This design was run with a modified .lib file in place of the original IHP SG13G2 PDK's. Gate delays, capacitances and power were changed (see the excerpt below), so these are not the results of the original IHP SG13G2. The PDK's .lef, .gds and wire RC files are unchanged.

`config.mk`:
```
export PLATFORM = ihp-sg13g2
export DESIGN_NAME = fifo_read_ctrl_flat
export DESIGN_NICKNAME = d
export VERILOG_FILES = /design/src/rtl/fifo_read_ctrl_if.sv /design/src/rtl/fifo_read_ctrl.sv /design/src/flat_wrapper.sv
export SDC_FILE = /design/constraint.sdc
export NUM_CORES = 1
export LEC_CHECK = 0
export CAP_MARGIN = 20
export CORE_MARGIN = 30
export CORE_UTILIZATION = 32
export DETAILED_ROUTE_END_ITERATION = 8
export DONT_BUFFER_PORTS = 1
export LIB_FILES = /design/modified/sg13g2_stdcell_typ_1p20V_25C.lib
export PLACE_DENSITY = 0.58
export SETUP_SLACK_MARGIN = 0.15
export SLEW_MARGIN = 20
export SYNTH_ARGS = -nofsm -noshare
export SYNTH_HDL_FRONTEND = slang
export SYNTH_SLANG_ARGS = --single-unit
```
`constraint.sdc`:
```
create_clock -name r_Clk -period 0.91 [get_ports r_Clk]
set_input_delay 0 -clock r_Clk [delete_from_list [all_inputs] [get_ports r_Clk]]
set_output_delay 0 -clock r_Clk [all_outputs]
set_load 0.005 [all_outputs]
```
`src/rtl/fifo_read_ctrl_if.sv`:
```
// Read-side stream bundle: FIFO pop port plus the downstream valid/ready stream.
interface fifo_read_ctrl_if #(
  parameter int data_Size = 8
);
  logic                 fifo_Empty;
  logic [data_Size-1:0] read_Data;
  logic                 r_Inc;
  logic [data_Size-1:0] out_Data;
  logic                 out_Valid;
  logic                 out_Ready;

  // Controller side: pops the FIFO and sources the output stream.
  modport master (
    input  fifo_Empty,
    input  read_Data,
    input  out_Ready,
    output r_Inc,
    output out_Data,
    output out_Valid
  );

  // Environment side: the FIFO read port and the downstream consumer.
  modport slave (
    output fifo_Empty,
    output read_Data,
    output out_Ready,
    input  r_Inc,
    input  out_Data,
    input  out_Valid
  );
endinterface

```
`src/rtl/fifo_read_ctrl.sv`:
```
// Read-domain consumer for the async FIFO: pops words into a 2-entry registered
// buffer and presents them on a valid/ready stream, counting delivered words.
module fifo_read_ctrl #(
  parameter int data_Size = 8,
  parameter int cnt_Size  = 16
) (
  input  logic                r_Clk,
  input  logic                r_Rst,
  fifo_read_ctrl_if.master    bus,
  input  logic                rd_En,
  output logic [cnt_Size-1:0] word_Count,
  output logic [1:0]          buf_Occ
);

  logic                 run_q;
  logic [1:0]           occ_q;
  logic [1:0]           occ_next;
  logic                 valid_q;
  logic [data_Size-1:0] head_q;
  logic [data_Size-1:0] tail_q;
  logic [cnt_Size-1:0]  count_q;
  logic                 push;
  logic                 pop;

  // Pops are decoded from registered occupancy only, so downstream ready never
  // reaches the FIFO pointer logic combinationally. run_q keeps r_Inc low while
  // reset is held and releases it on the first clock edge after reset drops.
  assign push = run_q & rd_En & ~bus.fifo_Empty & ~occ_q[1];
  assign pop  = valid_q & bus.out_Ready;

  assign bus.r_Inc     = push;
  assign bus.out_Data  = head_q;
  assign bus.out_Valid = valid_q;
  assign buf_Occ       = occ_q;
  assign word_Count    = count_q;

  // Next occupancy: push adds one, transfer removes one, both together cancel.
  always_comb begin
    occ_next = occ_q;
    if (push && !pop) begin
      occ_next = occ_q + 2'd1;
    end else if (pop && !push) begin
      occ_next = occ_q - 2'd1;
    end
  end

  // Reset-release flag so popping starts synchronously after reset deasserts.
  always_ff @(posedge r_Clk or posedge r_Rst) begin
    if (r_Rst) begin
      run_q <= 1'b0;
    end else begin
      run_q <= 1'b1;
    end
  end

  // Occupancy and registered valid; valid mirrors a non-empty buffer.
  always_ff @(posedge r_Clk or posedge r_Rst) begin
    if (r_Rst) begin
      occ_q   <= 2'd0;
      valid_q <= 1'b0;
    end else begin
      occ_q   <= occ_next;
      valid_q <= (occ_next != 2'd0);
    end
  end

  // Head holds the oldest word; it loads from the FIFO when the buffer is empty
  // (or passing through at occupancy 1) and from the tail when draining a pair.
  always_ff @(posedge r_Clk or posedge r_Rst) begin
    if (r_Rst) begin
      head_q <= '0;
    end else if (push && (occ_q == 2'd0 || (occ_q == 2'd1 && pop))) begin
      head_q <= bus.read_Data;
    end else if (pop && occ_q == 2'd2) begin
      head_q <= tail_q;
    end
  end

  // Tail only captures when a push lands behind a word that is being held.
  always_ff @(posedge r_Clk or posedge r_Rst) begin
    if (r_Rst) begin
      tail_q <= '0;
    end else if (push && !pop && occ_q == 2'd1) begin
      tail_q <= bus.read_Data;
    end
  end

  // Delivered-word counter, wrapping naturally at its width.
  always_ff @(posedge r_Clk or posedge r_Rst) begin
    if (r_Rst) begin
      count_q <= '0;
    end else if (pop) begin
      count_q <= count_q + 1'b1;
    end
  end

endmodule

```
`src/flat_wrapper.sv`:
```
// flat-port wrapper written by rule: the top's interface ports become plain ports
module fifo_read_ctrl_flat 
#(
  parameter int data_Size = 8,
  parameter int cnt_Size  = 16
)
  (r_Clk, r_Rst, rd_En, word_Count, buf_Occ, bus_fifo_Empty, bus_read_Data, bus_out_Ready, bus_r_Inc, bus_out_Data, bus_out_Valid);
  fifo_read_ctrl_if #(.data_Size(data_Size)) bus_i ();
  input  logic r_Clk;
  input  logic r_Rst;
  input  logic rd_En;
  output logic [cnt_Size-1:0] word_Count;
  output logic [1:0] buf_Occ;
  input wire logic [$bits(bus_i.fifo_Empty)-1:0] bus_fifo_Empty;
  input wire logic [$bits(bus_i.read_Data)-1:0] bus_read_Data;
  input wire logic [$bits(bus_i.out_Ready)-1:0] bus_out_Ready;
  output wire logic [$bits(bus_i.r_Inc)-1:0] bus_r_Inc;
  output wire logic [$bits(bus_i.out_Data)-1:0] bus_out_Data;
  output wire logic [$bits(bus_i.out_Valid)-1:0] bus_out_Valid;
  assign bus_i.fifo_Empty = bus_fifo_Empty;
  assign bus_i.read_Data = bus_read_Data;
  assign bus_i.out_Ready = bus_out_Ready;
  assign bus_r_Inc = bus_i.r_Inc;
  assign bus_out_Data = bus_i.out_Data;
  assign bus_out_Valid = bus_i.out_Valid;
  fifo_read_ctrl #(.data_Size(data_Size), .cnt_Size(cnt_Size)) u_core (.r_Clk(r_Clk), .r_Rst(r_Rst), .bus(bus_i), .rd_En(rd_En), .word_Count(word_Count), .buf_Occ(buf_Occ));
endmodule
```
`ihp-sg13g2_excerpts/config.mk`:
```
# Excerpt of ihp-sg13g2/config.mk
# The design's config.mk overrides what is set with ?=.
export DONT_USE_CELLS += \
sg13g2_lgcp_1 \
sg13g2_sighold \
sg13g2_slgcp_1 \
sg13g2_dfrbp_2
export MIN_ROUTING_LAYER    ?= Metal2
export MAX_ROUTING_LAYER    ?= Metal5
```
`ihp-sg13g2_excerpts/tech.lef`:
```
# Excerpt of ihp-sg13g2/lef/sg13g2_tech.lef
LAYER Metal2
  TYPE ROUTING ;
  DIRECTION VERTICAL ;
  PITCH 0.48 ;
  WIDTH 0.20 ;
END Metal2
LAYER Metal3
  TYPE ROUTING ;
  DIRECTION HORIZONTAL ;
  PITCH 0.42 ;
  WIDTH 0.20 ;
END Metal3
LAYER Metal4
  TYPE ROUTING ;
  DIRECTION VERTICAL ;
  PITCH 0.48 ;
  WIDTH 0.20 ;
END Metal4
LAYER Metal5
  TYPE ROUTING ;
  DIRECTION HORIZONTAL ;
  PITCH 0.42 ;
  WIDTH 0.20 ;
END Metal5
# Excerpt of ihp-sg13g2/lef/sg13g2_stdcell.lef
SITE CoreSite
  CLASS CORE ;
  SIZE 0.48 BY 3.78 ;
END CoreSite
```
`ihp-sg13g2_excerpts/setRC.tcl`:
```
# Excerpt of ihp-sg13g2/setRC.tcl
# kohm/um and pF/um, for estimates until the routed wires are extracted.
set_layer_rc -layer Metal2 -resistance 2.53519E-03 -capacitance 1.69121E-04
set_layer_rc -layer Metal3 -resistance 1.54329E-03 -capacitance 1.82832E-04
set_layer_rc -layer Metal4 -resistance 6.31424E-04 -capacitance 1.66454E-04
set_layer_rc -layer Metal5 -resistance 6.84051E-04 -capacitance 8.57431E-05
set_wire_rc -signal -resistance 2.07259E-03 -capacitance 1.73072E-04
set_wire_rc -clock -resistance 2.48603E-03 -capacitance 1.44812E-04
```
`ihp-sg13g2_excerpts/modified/cells.lib`:
```
/* modified .lib: these are not the original PDK's values */
/* An excerpt, not the whole library; the values are the modified ones that the flow read. It holds,
   for a selection of cell families, the type with the most total area after synthesis (run 1). Some
   cells of the worst setup path after synthesis (run 1) are included. Delay tables are given for
   some arcs of that path, cut to the rows and columns near its slews and loads. Of an arc's
   conditions, only those that set its delay on the path are kept. The other tables are samples, cut
   to their first index points. Other cells, attributes and tables are omitted. */
/* /design/modified/sg13g2_stdcell_typ_1p20V_25C.lib (modified) */
library (sg13g2_stdcell_typ_1p20V_25C) {
  delay_model : table_lookup;
  capacitive_load_unit (1,pf);
  leakage_power_unit : "1pW";
  time_unit : "1ns";
  voltage_unit : "1V";
  input_threshold_pct_fall : 50;
  input_threshold_pct_rise : 50;
  nom_voltage : 1.2;
  output_threshold_pct_fall : 50;
  output_threshold_pct_rise : 50;
  slew_lower_threshold_pct_fall : 20;
  slew_lower_threshold_pct_rise : 20;
  slew_upper_threshold_pct_fall : 80;
  slew_upper_threshold_pct_rise : 80;
  power_lut_template (POWER_7x7ds1) {
    variable_1 : input_transition_time;
    variable_2 : total_output_net_capacitance;
  }
  lu_table_template (TIMING_DELAY_7x7ds1) {
    variable_1 : input_net_transition;
    variable_2 : total_output_net_capacitance;
  }
  power_lut_template (passive_POWER_7x1ds1) {
    variable_1 : input_transition_time;
  }
  cell (sg13g2_a221oi_1) {
    area : 14.5152;
    cell_leakage_power : 179.956;
    pin (Y) {
      direction : "output";
      function : "!((A1*A2)+(B1*B2)+C1)";
      timing () {
        related_pin : "A1";
        timing_sense : negative_unate;
        timing_type : combinational;
        cell_rise (TIMING_DELAY_7x7ds1) {
          index_1 ("0.0186, 0.0966, 0.174");
          index_2 ("0.001, 0.0234");
          values ( \
            "0.0694135, 0.199778", \
            "0.0878391, 0.21957", \
            "0.100627, 0.234489" \
          );
        }
      }
    }
    pin (A1) {
      direction : "input";
      capacitance : 0.00326321;
    }
    pin (A2) {
      direction : "input";
      capacitance : 0.00330272;
    }
    pin (B1) {
      direction : "input";
      capacitance : 0.00321698;
    }
    pin (B2) {
      direction : "input";
      capacitance : 0.00332265;
    }
    pin (C1) {
      direction : "input";
      capacitance : 0.00314149;
    }
  }
  cell (sg13g2_and3_1) {
    area : 12.7008;
    cell_leakage_power : 192.127;
    pin (X) {
      direction : "output";
      function : "(A*B*C)";
      timing () {
        related_pin : "A";
        timing_sense : positive_unate;
        timing_type : combinational;
        cell_rise (TIMING_DELAY_7x7ds1) {
          index_1 ("0.0186, 0.0966");
          index_2 ("0.001, 0.0234");
          values ( \
            "0.0674253, 0.124131", \
            "0.091275, 0.148363" \
          );
        }
      }
    }
    pin (A) {
      direction : "input";
      capacitance : 0.00291608;
    }
    pin (B) {
      direction : "input";
      capacitance : 0.00289157;
    }
    pin (C) {
      direction : "input";
      capacitance : 0.00290085;
    }
  }
  cell (sg13g2_buf_1) {
    area : 7.2576;
    cell_leakage_power : 197.467;
    pin (X) {
      direction : "output";
      function : "A";
      timing () {
        related_pin : "A";
        timing_sense : positive_unate;
        timing_type : combinational;
        cell_rise (TIMING_DELAY_7x7ds1) {
          index_1 ("0.0186, 0.0966");
          index_2 ("0.001, 0.0234");
          values ( \
            "0.0268385, 0.0622701", \
            "0.0448061, 0.0805831" \
          );
        }
      }
    }
    pin (A) {
      direction : "input";
      capacitance : 0.00237656;
    }
  }
  cell (sg13g2_dfrbpq_1) {
    area : 48.9888;
    cell_leakage_power : 954.665;
    pin (Q) {
      direction : "output";
      function : "IQ";
      timing () {
        related_pin : "CLK";
        timing_sense : non_unate;
        timing_type : rising_edge;
        cell_rise (TIMING_DELAY_7x7ds1) {
          index_1 ("0.0186, 0.0966");
          index_2 ("0.001, 0.0234");
          values ( \
            "0.109418, 0.155089", \
            "0.135718, 0.181791" \
          );
        }
      }
    }
    pin (CLK) {
      direction : "input";
      capacitance : 0.00249271;
      internal_power () {
        rise_power (passive_POWER_7x1ds1) {
          index_1 ("0.0186, 0.0966, 0.174");
          values ( \
            "0.0127038, 0.0122596, 0.0122899" \
          );
        }
      }
    }
    pin (D) {
      direction : "input";
      capacitance : 0.00127766;
    }
    pin (RESET_B) {
      direction : "input";
      capacitance : 0.00457799;
    }
    ff (IQ,IQN) {
      clear : "RESET_B'";
      clocked_on : "CLK";
      next_state : "D";
    }
  }
  cell (sg13g2_inv_1) {
    area : 5.4432;
    cell_leakage_power : 90.0946;
    pin (Y) {
      direction : "output";
      function : "!(A)";
      timing () {
        related_pin : "A";
        timing_sense : negative_unate;
        timing_type : combinational;
        cell_rise (TIMING_DELAY_7x7ds1) {
          index_1 ("0.0186, 0.0966");
          index_2 ("0.001, 0.0234");
          values ( \
            "0.0123388, 0.0509381", \
            "0.0239, 0.0764274" \
          );
        }
      }
    }
    pin (A) {
      direction : "input";
      capacitance : 0.00255203;
    }
  }
  cell (sg13g2_mux2_1) {
    area : 18.144;
    cell_leakage_power : 522.239;
    pin (X) {
      direction : "output";
      function : "(!S*A0)+(S*A1)";
      timing () {
        related_pin : "A0";
        timing_sense : positive_unate;
        timing_type : combinational;
        cell_rise (TIMING_DELAY_7x7ds1) {
          index_1 ("0.0186, 0.0966, 0.174");
          index_2 ("0.001, 0.0234");
          values ( \
            "0.0762072, 0.144328", \
            "0.110464, 0.178905", \
            "0.133775, 0.203078" \
          );
        }
      }
      internal_power () {
        related_pin : "S";
        rise_power (POWER_7x7ds1) {
          index_1 ("0.0186, 0.0966, 0.174");
          index_2 ("0.001, 0.0234, 0.039");
          values ( \
            "0.0111644, 0.0116326, 0.0116664", \
            "0.0110521, 0.0114965, 0.0115683", \
            "0.0110137, 0.011371, 0.0114468" \
          );
        }
      }
    }
    pin (A0) {
      direction : "input";
      capacitance : 0.00291958;
    }
    pin (A1) {
      direction : "input";
      capacitance : 0.00302884;
    }
    pin (S) {
      direction : "input";
      capacitance : 0.00530283;
    }
  }
  cell (sg13g2_nand2_1) {
    area : 7.2576;
    cell_leakage_power : 104.807;
    pin (Y) {
      direction : "output";
      function : "!(A*B)";
    }
    pin (A) {
      direction : "input";
      capacitance : 0.00357855;
    }
    pin (B) {
      direction : "input";
      capacitance : 0.00369287;
    }
  }
  cell (sg13g2_nand3_1) {
    area : 9.072;
    pin (Y) {
      direction : "output";
      function : "!(A*B*C)";
      timing () {
        related_pin : "C";
        timing_sense : negative_unate;
        timing_type : combinational;
        cell_fall (TIMING_DELAY_7x7ds1) {
          index_1 ("0.0186, 0.0966, 0.174");
          index_2 ("0.001, 0.0234, 0.039");
          values ( \
            "0.0474354, 0.159786, 0.236918", \
            "0.0688011, 0.185723, 0.263269", \
            "0.0829079, 0.207652, 0.286219" \
          );
        }
      }
    }
    pin (A) {
      direction : "input";
      capacitance : 0.00357091;
    }
    pin (B) {
      direction : "input";
      capacitance : 0.00373177;
    }
    pin (C) {
      direction : "input";
      capacitance : 0.00369417;
    }
  }
  cell (sg13g2_nor2_1) {
    area : 7.2576;
    cell_leakage_power : 136.824;
    pin (Y) {
      direction : "output";
      function : "!(A+B)";
    }
    pin (A) {
      direction : "input";
      capacitance : 0.0031319;
    }
    pin (B) {
      direction : "input";
      capacitance : 0.00300663;
    }
  }
  cell (sg13g2_nor4_2) {
    area : 21.7728;
    pin (Y) {
      direction : "output";
      function : "!(A+B+C+D)";
      timing () {
        related_pin : "B";
        timing_sense : negative_unate;
        timing_type : combinational;
        cell_rise (TIMING_DELAY_7x7ds1) {
          index_1 ("0.174, 0.3294");
          index_2 ("0.001, 0.0468, 0.078");
          values ( \
            "0.117144, 0.339022, 0.485389", \
            "0.135118, 0.370832, 0.517986" \
          );
        }
      }
    }
    pin (A) {
      direction : "input";
      capacitance : 0.00593165;
    }
    pin (B) {
      direction : "input";
      capacitance : 0.00588867;
    }
    pin (C) {
      direction : "input";
      capacitance : 0.00584222;
    }
    pin (D) {
      direction : "input";
      capacitance : 0.00569999;
    }
  }
  cell (sg13g2_o21ai_1) {
    area : 9.072;
    cell_leakage_power : 138.038;
    pin (Y) {
      direction : "output";
      function : "!((A1+A2)*B1)";
      timing () {
        related_pin : "A1";
        timing_sense : negative_unate;
        timing_type : combinational;
        cell_rise (TIMING_DELAY_7x7ds1) {
          index_1 ("0.0186, 0.0966, 0.174");
          index_2 ("0.001, 0.0234");
          values ( \
            "0.0367628, 0.122995", \
            "0.0524416, 0.140818", \
            "0.0626362, 0.156071" \
          );
        }
      }
    }
    pin (A1) {
      direction : "input";
      capacitance : 0.0030344;
    }
    pin (A2) {
      direction : "input";
      capacitance : 0.00300654;
    }
    pin (B1) {
      direction : "input";
      capacitance : 0.00288867;
    }
  }
  cell (sg13g2_or3_1) {
    area : 12.7008;
    cell_leakage_power : 230.434;
    pin (X) {
      direction : "output";
      function : "(A+B+C)";
      timing () {
        related_pin : "A";
        timing_sense : positive_unate;
        timing_type : combinational;
        cell_rise (TIMING_DELAY_7x7ds1) {
          index_1 ("0.0186, 0.0966");
          index_2 ("0.001, 0.0234");
          values ( \
            "0.0387338, 0.0793182", \
            "0.0632652, 0.104086" \
          );
        }
      }
    }
    pin (A) {
      direction : "input";
      capacitance : 0.00230886;
    }
    pin (B) {
      direction : "input";
      capacitance : 0.00224959;
    }
    pin (C) {
      direction : "input";
      capacitance : 0.00213874;
    }
  }
  cell (sg13g2_tiehi) {
    area : 7.2576;
    cell_leakage_power : 74.3246;
    pin (L_HI) {
      direction : "output";
      function : "1";
    }
  }
  cell (sg13g2_xnor2_1) {
    area : 14.5152;
    cell_leakage_power : 257.092;
    pin (Y) {
      direction : "output";
      function : "!(A^B)";
      timing () {
        related_pin : "B";
        timing_sense : positive_unate;
        timing_type : combinational;
        when : "A";
        cell_fall (TIMING_DELAY_7x7ds1) {
          index_1 ("0.0186, 0.0966, 0.174");
          index_2 ("0.001, 0.0234, 0.039");
          values ( \
            "0.0748175, 0.169718, 0.235884", \
            "0.108116, 0.205526, 0.271922", \
            "0.129738, 0.228351, 0.294724" \
          );
        }
      }
      internal_power () {
        related_pin : "B";
        rise_power (POWER_7x7ds1) {
          index_1 ("0.0186, 0.0966");
          index_2 ("0.001, 0.0234, 0.039");
          values ( \
            "0.00668191, 0.00665414, 0.00650255", \
            "0.00639867, 0.0065311, 0.00649892" \
          );
        }
      }
    }
    pin (A) {
      direction : "input";
      capacitance : 0.00567801;
    }
    pin (B) {
      direction : "input";
      capacitance : 0.00513919;
    }
  }
}
```
(results with the modified .lib)
; ---- After elaboration in Yosys (flattened, before gate mapping)
; Index checks and enable logic that the tools add are counted.
[word_totals]
register_bits = 36
inputBits = 13
output_inout_bits = 28
wordCells = 33
[op_classes]
add_sub_neg = 3
n_eq_ne = 2
muxes = 4
bitwise = 6
n_reduce_logical = 12
[op_table]
columns = cell, count
row1 = $add 16x1->16 const B, 1
row2 = $mux 8, 2
row3 = $logic_and 1x1->1, 6
row4 = $and 1x1->1, 4
row5 = $mux 2, 2
row6 = $reduce_bool 2->1, 2
row7 = $add 2x1->2 const B, 1
row8 = $eq 2x1->1 const B, 1
row9 = $eq 2x2->1 const B, 1
row10 = $logic_not 1->1, 2
row11 = $logic_not 2->1, 1
row12 = $not 1->1, 2
row13 = $sub 2x1->2 const B, 1
row14 = $logic_or 1x1->1, 1

; ---- Depth between registers and ports, before layout
; Gate-level depths: netlist (run 1).
[depth]
word_depth = 8
ltp_mapped = 6
depth_no_buf = 4

; ---- Least setup slack after synthesis (run 1)
; OpenSTA, ideal clock, no wires.
[synth_timing]
path_kind = reg2reg
from = register u_core.valid_q, in the netlist u_core.bus.out_Valid
to = register u_core.count_q[12], in the netlist u_core.word_Count[12]
setup_time_ns = 0.086
arrival_time_ns = 0.783
required_time_ns = 0.824
setup_slack_ns = 0.042
path_stages_with_launch = 5
path_buffers = 0
period_less_slack_ns = 0.868
path_cell_list = dfrbpq_1 nand4_1 nor4_2 nand3_1 xnor2_1
[synth_between]
elab_chain_cells = 1
[synth_rtl]
columns = element, line_no
row1 = start: declaration, fifo_read_ctrl.sv:18  ; logic valid_q;
row2 = start signal: assignment, fifo_read_ctrl.sv:63  ; valid_q <= (occ_next != 2'd0);
row3 = $and 1x1->1, fifo_read_ctrl.sv:29  ; assign pop = valid_q & bus.out_Ready;
row4 = end signal: assignment, fifo_read_ctrl.sv:93  ; count_q <= count_q + 1'b1;
row5 = end: declaration, fifo_read_ctrl.sv:21  ; logic [cnt_Size-1:0] count_q;
; Every way passes these cells.
; A chain may end at the register's enable or synchronous reset.

; ---- Worst setup path after layout (run 1)
[layout_timing]
from = register u_core.count_q[2], in the netlist u_core.word_Count[2]
to = register u_core.count_q[11], in the netlist u_core.word_Count[11]
[layout_between]
elab_chain_cells = 1
[layout_rtl]
columns = element, line_no
row1 = $add 16x1->16, fifo_read_ctrl.sv:93
; Every way passes these cells.

; ---- Cells and area after synthesis (run 1), for the excerpt's cell types
[synth_cells_by_type]
columns = cell, count, area_um2
row1 = dfrbpq_1, 36, 1763.6
row2 = xnor2_1, 14, 203.2
row3 = mux2_1, 8, 145.2
row4 = a221oi_1, 8, 116.1
row5 = and3_1, 9, 114.3
row6 = or3_1, 8, 101.6
row7 = inv_1, 14, 76.2
row8 = nand2_1, 9, 65.3
row9 = nand3_1, 6, 54.4
row10 = buf_1, 7, 50.8
row11 = nor2_1, 4, 29.0
row12 = nor4_2, 1, 21.8
row13 = o21ai_1, 1, 9.1
row14 = tiehi, 1, 7.3
row15 = types not in the excerpt (8), 21, 241.3
row16 = total, 147, 2999.2

; ---- Cell delays on the worst setup path before layout (run 1)
; OpenSTA, ideal clock, no wires.
[synth_path_start]
path_kind = reg2reg
launch_clock_arrival_ns = 0.0000
[synth_path_arcs]
columns = cell, pins, edges, input_slew_ns, load_pF, cell_delay_ns, t_out_ns
row1 = dfrbpq_1, CLK->Q, rise->rise, 0.0000, 0.0164, 0.1344, 0.1344
row2 = nand4_1, C->Y, rise->fall, 0.0533, 0.0260, 0.2416, 0.3761
row3 = nor4_2, B->Y, fall->rise, 0.2582, 0.0168, 0.2060, 0.5820
row4 = nand3_1, C->Y, rise->fall, 0.1693, 0.0051, 0.1049, 0.6869
row5 = xnor2_1, B->Y, fall->fall, 0.0646, 0.0013, 0.0957, 0.7826
[synth_capture]
arrival_time_ns = 0.7826
required_time_ns = 0.8243
setup_slack_ns = 0.0417

(results with the modified .lib)
==> impl_metrics.toml, run 1 <==
[run_status]
status = "completed"

[sta]
period_needed_ns = 0.763
clock_skew_ns = 0.00294
drv_fanout = 0
rsz0062_at_grt = "true"
setup_tns_ns = 0
timing.final.ws_setup_ns = 0.147
max_freq_ghz = 1.31
slew_violations = 0
period_share_pct = 83.9
max_slew_margin_pct = 94.5
setup_viol = 0
hold_violations = 0
hold_slack_ns = 0.00724
worst_slew_pin_slew_ns = 0.139

[detailed_routing]
dr_total_vias = 1160
drtIter0Drc = 54
drc = 0
metal3_length_um = 2800
first_pass_iters = 4
wl_per_cell_um = 33.8
antenna_left = 0
viasPerCell = 6.17
routed_wl_um = 6360
metal2_length_um = 3540
wl_metal4_um = 22

[floorplanning]
initial_core_util_pct = 32.9
rows = 25
die_height_um = 157
die_w_um = 157
n_tap_cell = 0
dieArea_sq_um = 24600
io_pins = 41
core_region_area_sq_um = 9120

[global_route]
grt_max_degree = 9
antenna_found_initial = 0
track_usage_pct = 3.64
use_metal3_pct = 5.97
grt_pass1_vias = 1167
grt_pass1_wl_um = 9210
grt.busiest_layer = "Metal2"
use_metal4_pct = 0
grt-ovfl-total = 0
metal2_usage_pct = 8.89

[cts]
path_clk_slew_ns = 0.02
clockBufferDepth = 2
cts-root-buf = "buf_4"
tritoncts = "built"
htree_levels = 3
clk_latency_ns = 0.11
cts_sinks = 36
cts_made_buffers = 9

[setup_path]
critPathKind = "flop to flop"
cp_max_fo = 4
critPathTopFamily = "simple AND/OR/NAND/NOR gates"
slowest_delay_ns = 0.15
path_cells = "nand4_1, buf_1, nor4_2, buf_2, buf_1, nand2_1, xnor2_1"
crit_buf_inv = 3
critPathLaunchType = "flop"
cp_data_arrival_time_ns = 0.79
crit_required_ns = 0.94
cpMaxStageDelayCell = "dfrbpq_2"
end_kind = "flop"
crit_top_cell = "buf_1"

[logic_synthesis]
synth_nets = 160
syn_avg_cell_area_sq_um = 20.4
netlist_area_sq_um = 3000
synth.distinct_cells = 22
ys.warnings.count = 1
syn_inst = 147
synth_seq_area_share_pct = 58.8
ys_ff_latch = 36

[power_and_ir_drop]
combPwrFrac_pct = 15.3
p_int_uw = 4310
clkPwrFrac_pct = 16.2
p_sw_uw = 1120
p_leak_uw = 0.495
cellPowerDensity_nw_per_um2 = 1560
p_sw_share_pct = 20.6
seq_power_share_pct = 68.5
peakVddDrop_mv = 7.93

[hold_path]
hold_path_class = "input pin to flop"

[finish]
fin_util_pct = 38.2
fin_area_sq_um = 3480
num_antenna_cells = 0
nets = 196
area_growth_pct = 16.0
nFillCells = 561
drive_gt1_share_pct = 16.5

[placed_design]
io_buffer_count = 0
postPlaceCellArea_sq_um = 3080
place_ws_ns = 0.0723
dp_hpwl_um = 4800
gp_congestion = 0.502

[flow_run]
cap_violations = 0
==> final timing paths <==
kind / endpoint / slack (ns) / depth (start not counted) / start
max in group asynchronous: u_core.tail_q[1] / 0.63 / 3 / r_Rst
hold / removal: u_core.tail_q[0] / 0.007 / 1 / bus_read_Data[0]
setup reg to reg: u_core.word_Count[11] / 0.15 / 7 / u_core.word_Count[2]
min in group asynchronous: u_core.word_Count[7] / 0.04 / 1 / r_Rst
setup / recovery: u_core.word_Count[11] / 0.15 / 7 / u_core.word_Count[2]
hold reg to reg: u_core.word_Count[1] / 0.22 / 1 / u_core.word_Count[1]
==> placed cells by master (no fill, tap or decap), types with 8 or more instances in the layout <==
cell	instances
a221oi_1	8
dfrbpq_1	28
mux2_1	8
buf_4	10
xnor2_1	14
or3_1	8
and3_1	9
dlygate4sd3_1	8
and2_1	8
dfrbpq_2	8
buf_1	20
inv_1	18
==> power by group through the flow <==
stage / logic (uW) / clock network [uW] / registers [uW]
2_1_floorplan: 612 / 0 / 3540
3_3_place_gp: 715 / 0 / 3720
3_5_place_dp: 759 / 0 / 3740
4_1_cts: 790 / 910 / 3750
5_1_grt: 915 / 977 / 3810
6_report: 834 / 879 / 3720
==> cell usage after synthesis <==
cell      number  share of area, %
a221oi_1       8               3.9
a22oi_1        1              0.36
and2_1         8               2.4
and3_1         9               3.8
and4_1         2              0.97
buf_1          7               1.7
dfrbpq_1      36                59
inv_1         14               2.5
mux2_1         8               4.8
nand2_1        9               2.2
nand3_1        6               1.8
nand4_1        2              0.73
nor2_1         4              0.97
nor3_1         2              0.60
nor3_2         1              0.54
nor4_2         1              0.73
o21ai_1        1              0.30
or3_1          8               3.4
or4_1          1              0.48
tiehi          1              0.24
xnor2_1       14               6.8
xor2_1         4               1.9
==> flip-flops by register name (all words and copies together), names as in the netlist <==
| name | count |
|---|---|
| u_core.word_Count | 16 |
| u_core.bus.out_Data | 8 |
| u_core.bus.out_Valid | 1 |
| u_core.buf_Occ | 2 |
| u_core.tail_q | 8 |
| u_core.run_q | 1 |
==> repair_timing <==
action | in CTS | in global routing
endpoints found under the hold margin | 4 | 4
endpoints found under the setup margin | 20 | 22
gates resized for setup | 8 | 8
pin swaps | 3 | 5
setup buffers | 5 | 2
hold buffers | 4 | 4
==> layer usage <==
metal   part of all wire (%)  up-vias
Metal1                     -      617
Metal2                    56      539
Metal3                    44        4
Metal4                  0.35        0
Metal5                     0        -
==> final cells by class <==
cell class              instances  area [sq um]  share of cell area, %
clock buffers                  12           152                   4.38
tie cells                       1          7.26                  0.209
clock inverters                 4          21.8                  0.626
multi-input cells              89          1120                   32.2
flip-flops and latches         36          1780                   51.1
repair buffers                 32           323                   9.28
inverters                      14          76.2                   2.19
==> through the flow <==
step	instances	power, uW
6_report	188	5440
5_1_grt	188	5700
4_1_cts	182	5450
3_5_place_dp	157	4500
3_3_place_gp	157	4440
2_1_floorplan	147	4160
==> cell families after synthesis <==
family | Yosys count | synth area share [%]
AND/OR/NAND/NOR | 53 | 18.6
flip-flops | 36 | 58.8
buffers and inverters | 21 | 4.23
XOR/XNOR | 18 | 8.71
AO/OA/AOI/OAI | 10 | 4.54
multiplexers | 8 | 4.84
other | 1 | 0.242
(Power assumes the default switching activity.)
==> inputs of run 2 (changes only) <==
Settings changed: PLACE_DENSITY 0.58 to 0.56.
Clock period 0.91 ns to 0.8 ns, I/O delays scaled along.
(results with the modified .lib)
==> run 2 against run 1 <==
Cell area rose by 5.7%. Critical path depth did not move. First-iteration DRC count rose by 15%. Hold slack improved by 0.0097 ns. Clock power rose by 15%. Count of clock-buffer cells in the layout did not move. Combinational power rose by 41%. Utilization rose by 2.2 points. Critical path type unchanged. Flip-flop and latch count did not move.
==> impl_metrics.toml, run 2 (same netlist as run 1, synthesis figures left out) <==
[detailed_routing]
first_pass_iters = 4
routed_wl_um = 6320
dr_total_vias = 1248
drtIter0Drc = 62
drc = 0
viasPerCell = 5.94
wl_per_cell_um = 30.1
antenna_left = 0

[finish]
drive_gt1_share_pct = 20.5
final_common_cell = "buf_1"
most-common-layout-cells = "buf_1, dfrbpq_1, inv_1"
nets = 218
nFillCells = 564
area_growth_pct = 22.6
num_antenna_cells = 0
fin_util_pct = 40.3
largest_reg_flops = 16

[sta]
hold_violations = 0
setup_viol = 0
rsz0062_at_grt = "true"
worst_slew_pin_slew_ns = 0.154
period_share_pct = 89.0
setup_tns_ns = 0
period_needed_ns = 0.712
slew_violations = 0
drv_fanout = 0
max_slew_margin_pct = 93.9
clock_skew_ns = 0.00369
max_freq_ghz = 1.41

[hold_path]
min-delay-start = "bus_out_Ready"
holdPathEnd = "u_core.word_Count[1]"
whs_path_depth = 2
hold_path_class = "input pin to flop"

[setup_path]
reg2reg_to = "u_core.word_Count[15]"
cp_max_fo = 4
cp_data_arrival_time_ns = 0.74
r2r_cells = 7
critPathLaunchType = "flop"
regToRegSetupSlack_ns = 0.09
end_kind = "flop"
timing.rr.start = "u_core.bus.out_Valid"
critPathKind = "flop to flop"
crit_required_ns = 0.83

[floorplanning]
die_height_um = 157
core_region_area_sq_um = 9120
dieArea_sq_um = 24600
n_tap_cell = 0
rows = 25
io_pins = 41
die_w_um = 157
initial_core_util_pct = 32.9

[run_status]
status = "completed"

[cts]
cts_sinks = 36
cts-root-buf = "buf_4"
clockBufferDepth = 2
cts_made_buffers = 9
tritoncts = "built"
htree_levels = 3
path_clk_slew_ns = 0.02
clk_latency_ns = 0.11

[global_route]
antenna_found_initial = 0
grt_pass1_vias = 1237
grt_pass1_wl_um = 8970
grt_max_degree = 9
track_usage_pct = 3.50
grt-ovfl-total = 0

[placed_design]
io_buffer_count = 0
gp_congestion = 0.518
dp_hpwl_um = 4810

[power_and_ir_drop]
cellPowerDensity_nw_per_um2 = 1720
p_leak_uw = 0.481
peakVddDrop_mv = 14.3

[flow_run]
cap_violations = 0
run 2: cell count changes in the layout (fill, tap and decap cells not counted), moves of 2 or more:
cell and change:
buf_1 +13, dfrbpq_1 +2, nand2_2 +3, nand2_1 -3, buf_2 +9, dfrbpq_2 -2
run 2: how the worst max path moves through the flow:
| stage | startpoint | endpoint | slack (ns) |
|---|---|---|---|
| 4_1_cts | u_core.word_Count[5] | u_core.word_Count[12] | 0.11 |
| 3_5_place_dp | u_core.word_Count[3] | u_core.word_Count[12] | 0.03 |
| 3_3_place_gp | u_core.word_Count[3] | u_core.word_Count[12] | 0.07 |
| 2_1_floorplan | u_core.word_Count[1] | u_core.word_Count[12] | -0.01 |
| 6_report | u_core.bus.out_Valid | u_core.word_Count[15] | 0.09 |
| 5_1_grt | u_core.bus.out_Valid | u_core.word_Count[15] | 0.04 |
run 2: layout make-up:
type	instances	area, sq um	area share (%)
flip-flops and latches	36	1770	48.2
multi-input cells	89	1140	31.0
repair buffers	54	499	13.6
clock buffers	12	152	4.14
inverters	14	81.6	2.22
clock inverters	4	21.8	0.592
tie cells	1	7.26	0.197
run 2: worst max-delay path, cell delays in order, from the launching register on:
cell and delay (ns):
dfrbpq_2 0.15, nand4_1 0.08, buf_2 0.06, buf_1 0.05
nor3_2 0.07, buf_2 0.06, nand3_1 0.07, xnor2_1 0.10
run 2: power by group:
group,internal (uW),switching (uW)
clock network,600,408
logic,593,585
registers,3820,339
total,5010,1330
run 2: routing by layer:
metal	share of wire (%)	routed length, um	GRT usage, %
Metal4	0.82	52	0.0559
Metal3	49	3070	6.23
Metal2	51	3200	7.88
Metal5	0	0	0
run 2: stage by stage:
stage	setup WS, ns	area [sq um]	instances	total power [uW]	hold WS [ns]
finish	0.0883	3680	210	6340	0.0169
global route	0.0444	3680	210	6640	0.0114
CTS	0.108	3520	197	6310	0.0000969
detailed placement	0.0266	3180	171	5210	0.116
global placement	0.0690	3180	171	5160	0.117
floorplan	-0.0147	3010	147	4740	0.106
run 2: what timing repair did:
| item | in CTS | in global routing |
|---|---|---|
| cloned | 0 | 0 |
| hold buffers | 6 | 2 |
| setup buffers | 4 | 11 |
| gates resized for setup | 13 | 15 |
| pin swaps | 4 | 12 |
| endpoints found under the hold margin | 6 | 2 |
| endpoints found under the setup margin | 27 | 27 |
==> inputs of run 3 (changes only) <==
Settings changed: CTS_BUF_LIST set to sg13g2_buf_2 sg13g2_buf_4 sg13g2_buf_8.
(results with the modified .lib)
==> run 3 against run 2 <==
Hold slack improved by 0.0034 ns. Clock power decreased by 4%. Combinational power about the same. Power decreased by 0.51%. Clock skew increased by 0.0013 ns. Register-to-register slack about the same. Critical path depth increased by 1. Highest routed layer unchanged.
==> impl_metrics.toml, run 3 (same netlist as run 1, synthesis figures left out) <==
[detailed_routing]
viasPerCell = 5.99
drc = 0
first_pass_iters = 4
drtIter0Drc = 68
routed_wl_um = 6260
wl_per_cell_um = 29.8
antenna_left = 0
dr_total_vias = 1258

[sta]
setup_viol = 0
hold_violations = 0
drv_fanout = 0
max_freq_ghz = 1.40
period_needed_ns = 0.715
rsz0062_at_grt = "true"
max_slew_margin_pct = 93.9
hold_slack_ns = 0.0203
worst_slew_pin_slew_ns = 0.153
slew_violations = 0
timing.final.ws_setup_ns = 0.0849
clock_skew_ns = 0.00502
period_share_pct = 89.4

[setup_path]
cp_data_arrival_time_ns = 0.74
critical_path_depth = 8
critPathKind = "flop to flop"
crit_required_ns = 0.83
slowest_delay_ns = 0.15
critPathLaunchType = "flop"
critPathTopFamily = "simple AND/OR/NAND/NOR gates"
crit_top_cell = "buf_2"
end_kind = "flop"
cpMaxStageDelayCell = "dfrbpq_2"
crit_buf_inv = 4
r2r_cells = 8
regToRegSetupSlack_ns = 0.08
cp_max_fo = 4
path_cells = "nand4_1, buf_2, buf_1, buf_2, nor3_2, buf_2, nand3_1, xnor2_1"

[cts]
cts_made_buffers = 9
path_clk_slew_ns = 0.02
cts_sinks = 36
tritoncts = "built"
clockBufferDepth = 2
htree_levels = 3
clk_latency_ns = 0.12
cts-root-buf = "buf_4"

[global_route]
grt_max_degree = 9
track_usage_pct = 3.48
grt-ovfl-total = 0
antenna_found_initial = 0
grt_pass1_wl_um = 8940
grt_pass1_vias = 1235

[placed_design]
dp_hpwl_um = 4810
gp_congestion = 0.518
placed_cells = 171
place_ws_ns = 0.0266
io_buffer_count = 0

[flow_run]
cap_violations = 0

[run_status]
status = "completed"

[finish]
most-common-layout-cells = "buf_1, dfrbpq_1, inv_1"
nets = 218
num_antenna_cells = 0
instances_no_fill = 210
fin_util_pct = 40.2
area_growth_pct = 22.1
largest_reg_flops = 16
drive_gt1_share_pct = 19.0
nFillCells = 568

[floorplanning]
die_w_um = 157
die_height_um = 157
io_pins = 41
core_region_area_sq_um = 9120
n_tap_cell = 0
dieArea_sq_um = 24600
rows = 25
initial_core_util_pct = 32.9

[hold_path]
whs_path_depth = 2
hold_path_class = "input pin to flop"

[power_and_ir_drop]
p_leak_uw = 0.481
peakVddDrop_mv = 14.3
cellPowerDensity_nw_per_um2 = 1720
-- run 3: what timing repair did --
item,CTS,global route
pin swaps,4,9
setup buffers,4,11
hold buffers,5,3
gates resized for setup,13,12
cloned,0,0
hold endpoints to repair,5,3
endpoints found under the setup margin,28,27
-- run 3: final timing paths --
kind,from,to
worst max-delay path,u_core.bus.out_Valid,u_core.word_Count[15]
worst min-delay path,bus_out_Ready,u_core.word_Count[1]
worst max register to register,u_core.bus.out_Valid,u_core.word_Count[15]
worst min register to register,u_core.word_Count[12],u_core.word_Count[12]
max in group asynchronous,r_Rst,u_core.tail_q[4]
min in group asynchronous,r_Rst,u_core.word_Count[0]
-- run 3: power by group --
group	total, uW	switching, uW	internal, uW
sequential	4160	340	3820
clock	972	417	555
combinational	1180	582	600
total	6310	1340	4970
-- run 3: through the flow --
| step | setup TNS [ns] | power [uW] | instance area (sq um) |
|---|---|---|---|
| after floorplan | -0.0147 | 4740 | 3010 |
| after global placement | 0 | 5160 | 3180 |
| after detailed placement | 0 | 5210 | 3180 |
| after CTS | 0 | 6260 | 3500 |
| after global routing | 0 | 6600 | 3660 |
| final | 0 | 6310 | 3660 |
-- run 3: cell type report --
type                       instances  area (sq um)  area share, %
clock buffer                       9           131           3.57
clock inverter                     7          38.1           1.04
inverter                          14          81.6           2.23
multi-input combinational         89          1130           30.9
sequential                        36          1770           48.5
tie                                1          7.26          0.198
timing repair buffer              54           499           13.6
-- run 3: routing by layer --
layer	up-vias	global-route usage (%)	wire, um
Metal5	-	0	0
Metal1	652	-	-
Metal3	40	6.26	3030
Metal4	0	0.0559	164
Metal2	566	7.75	3060
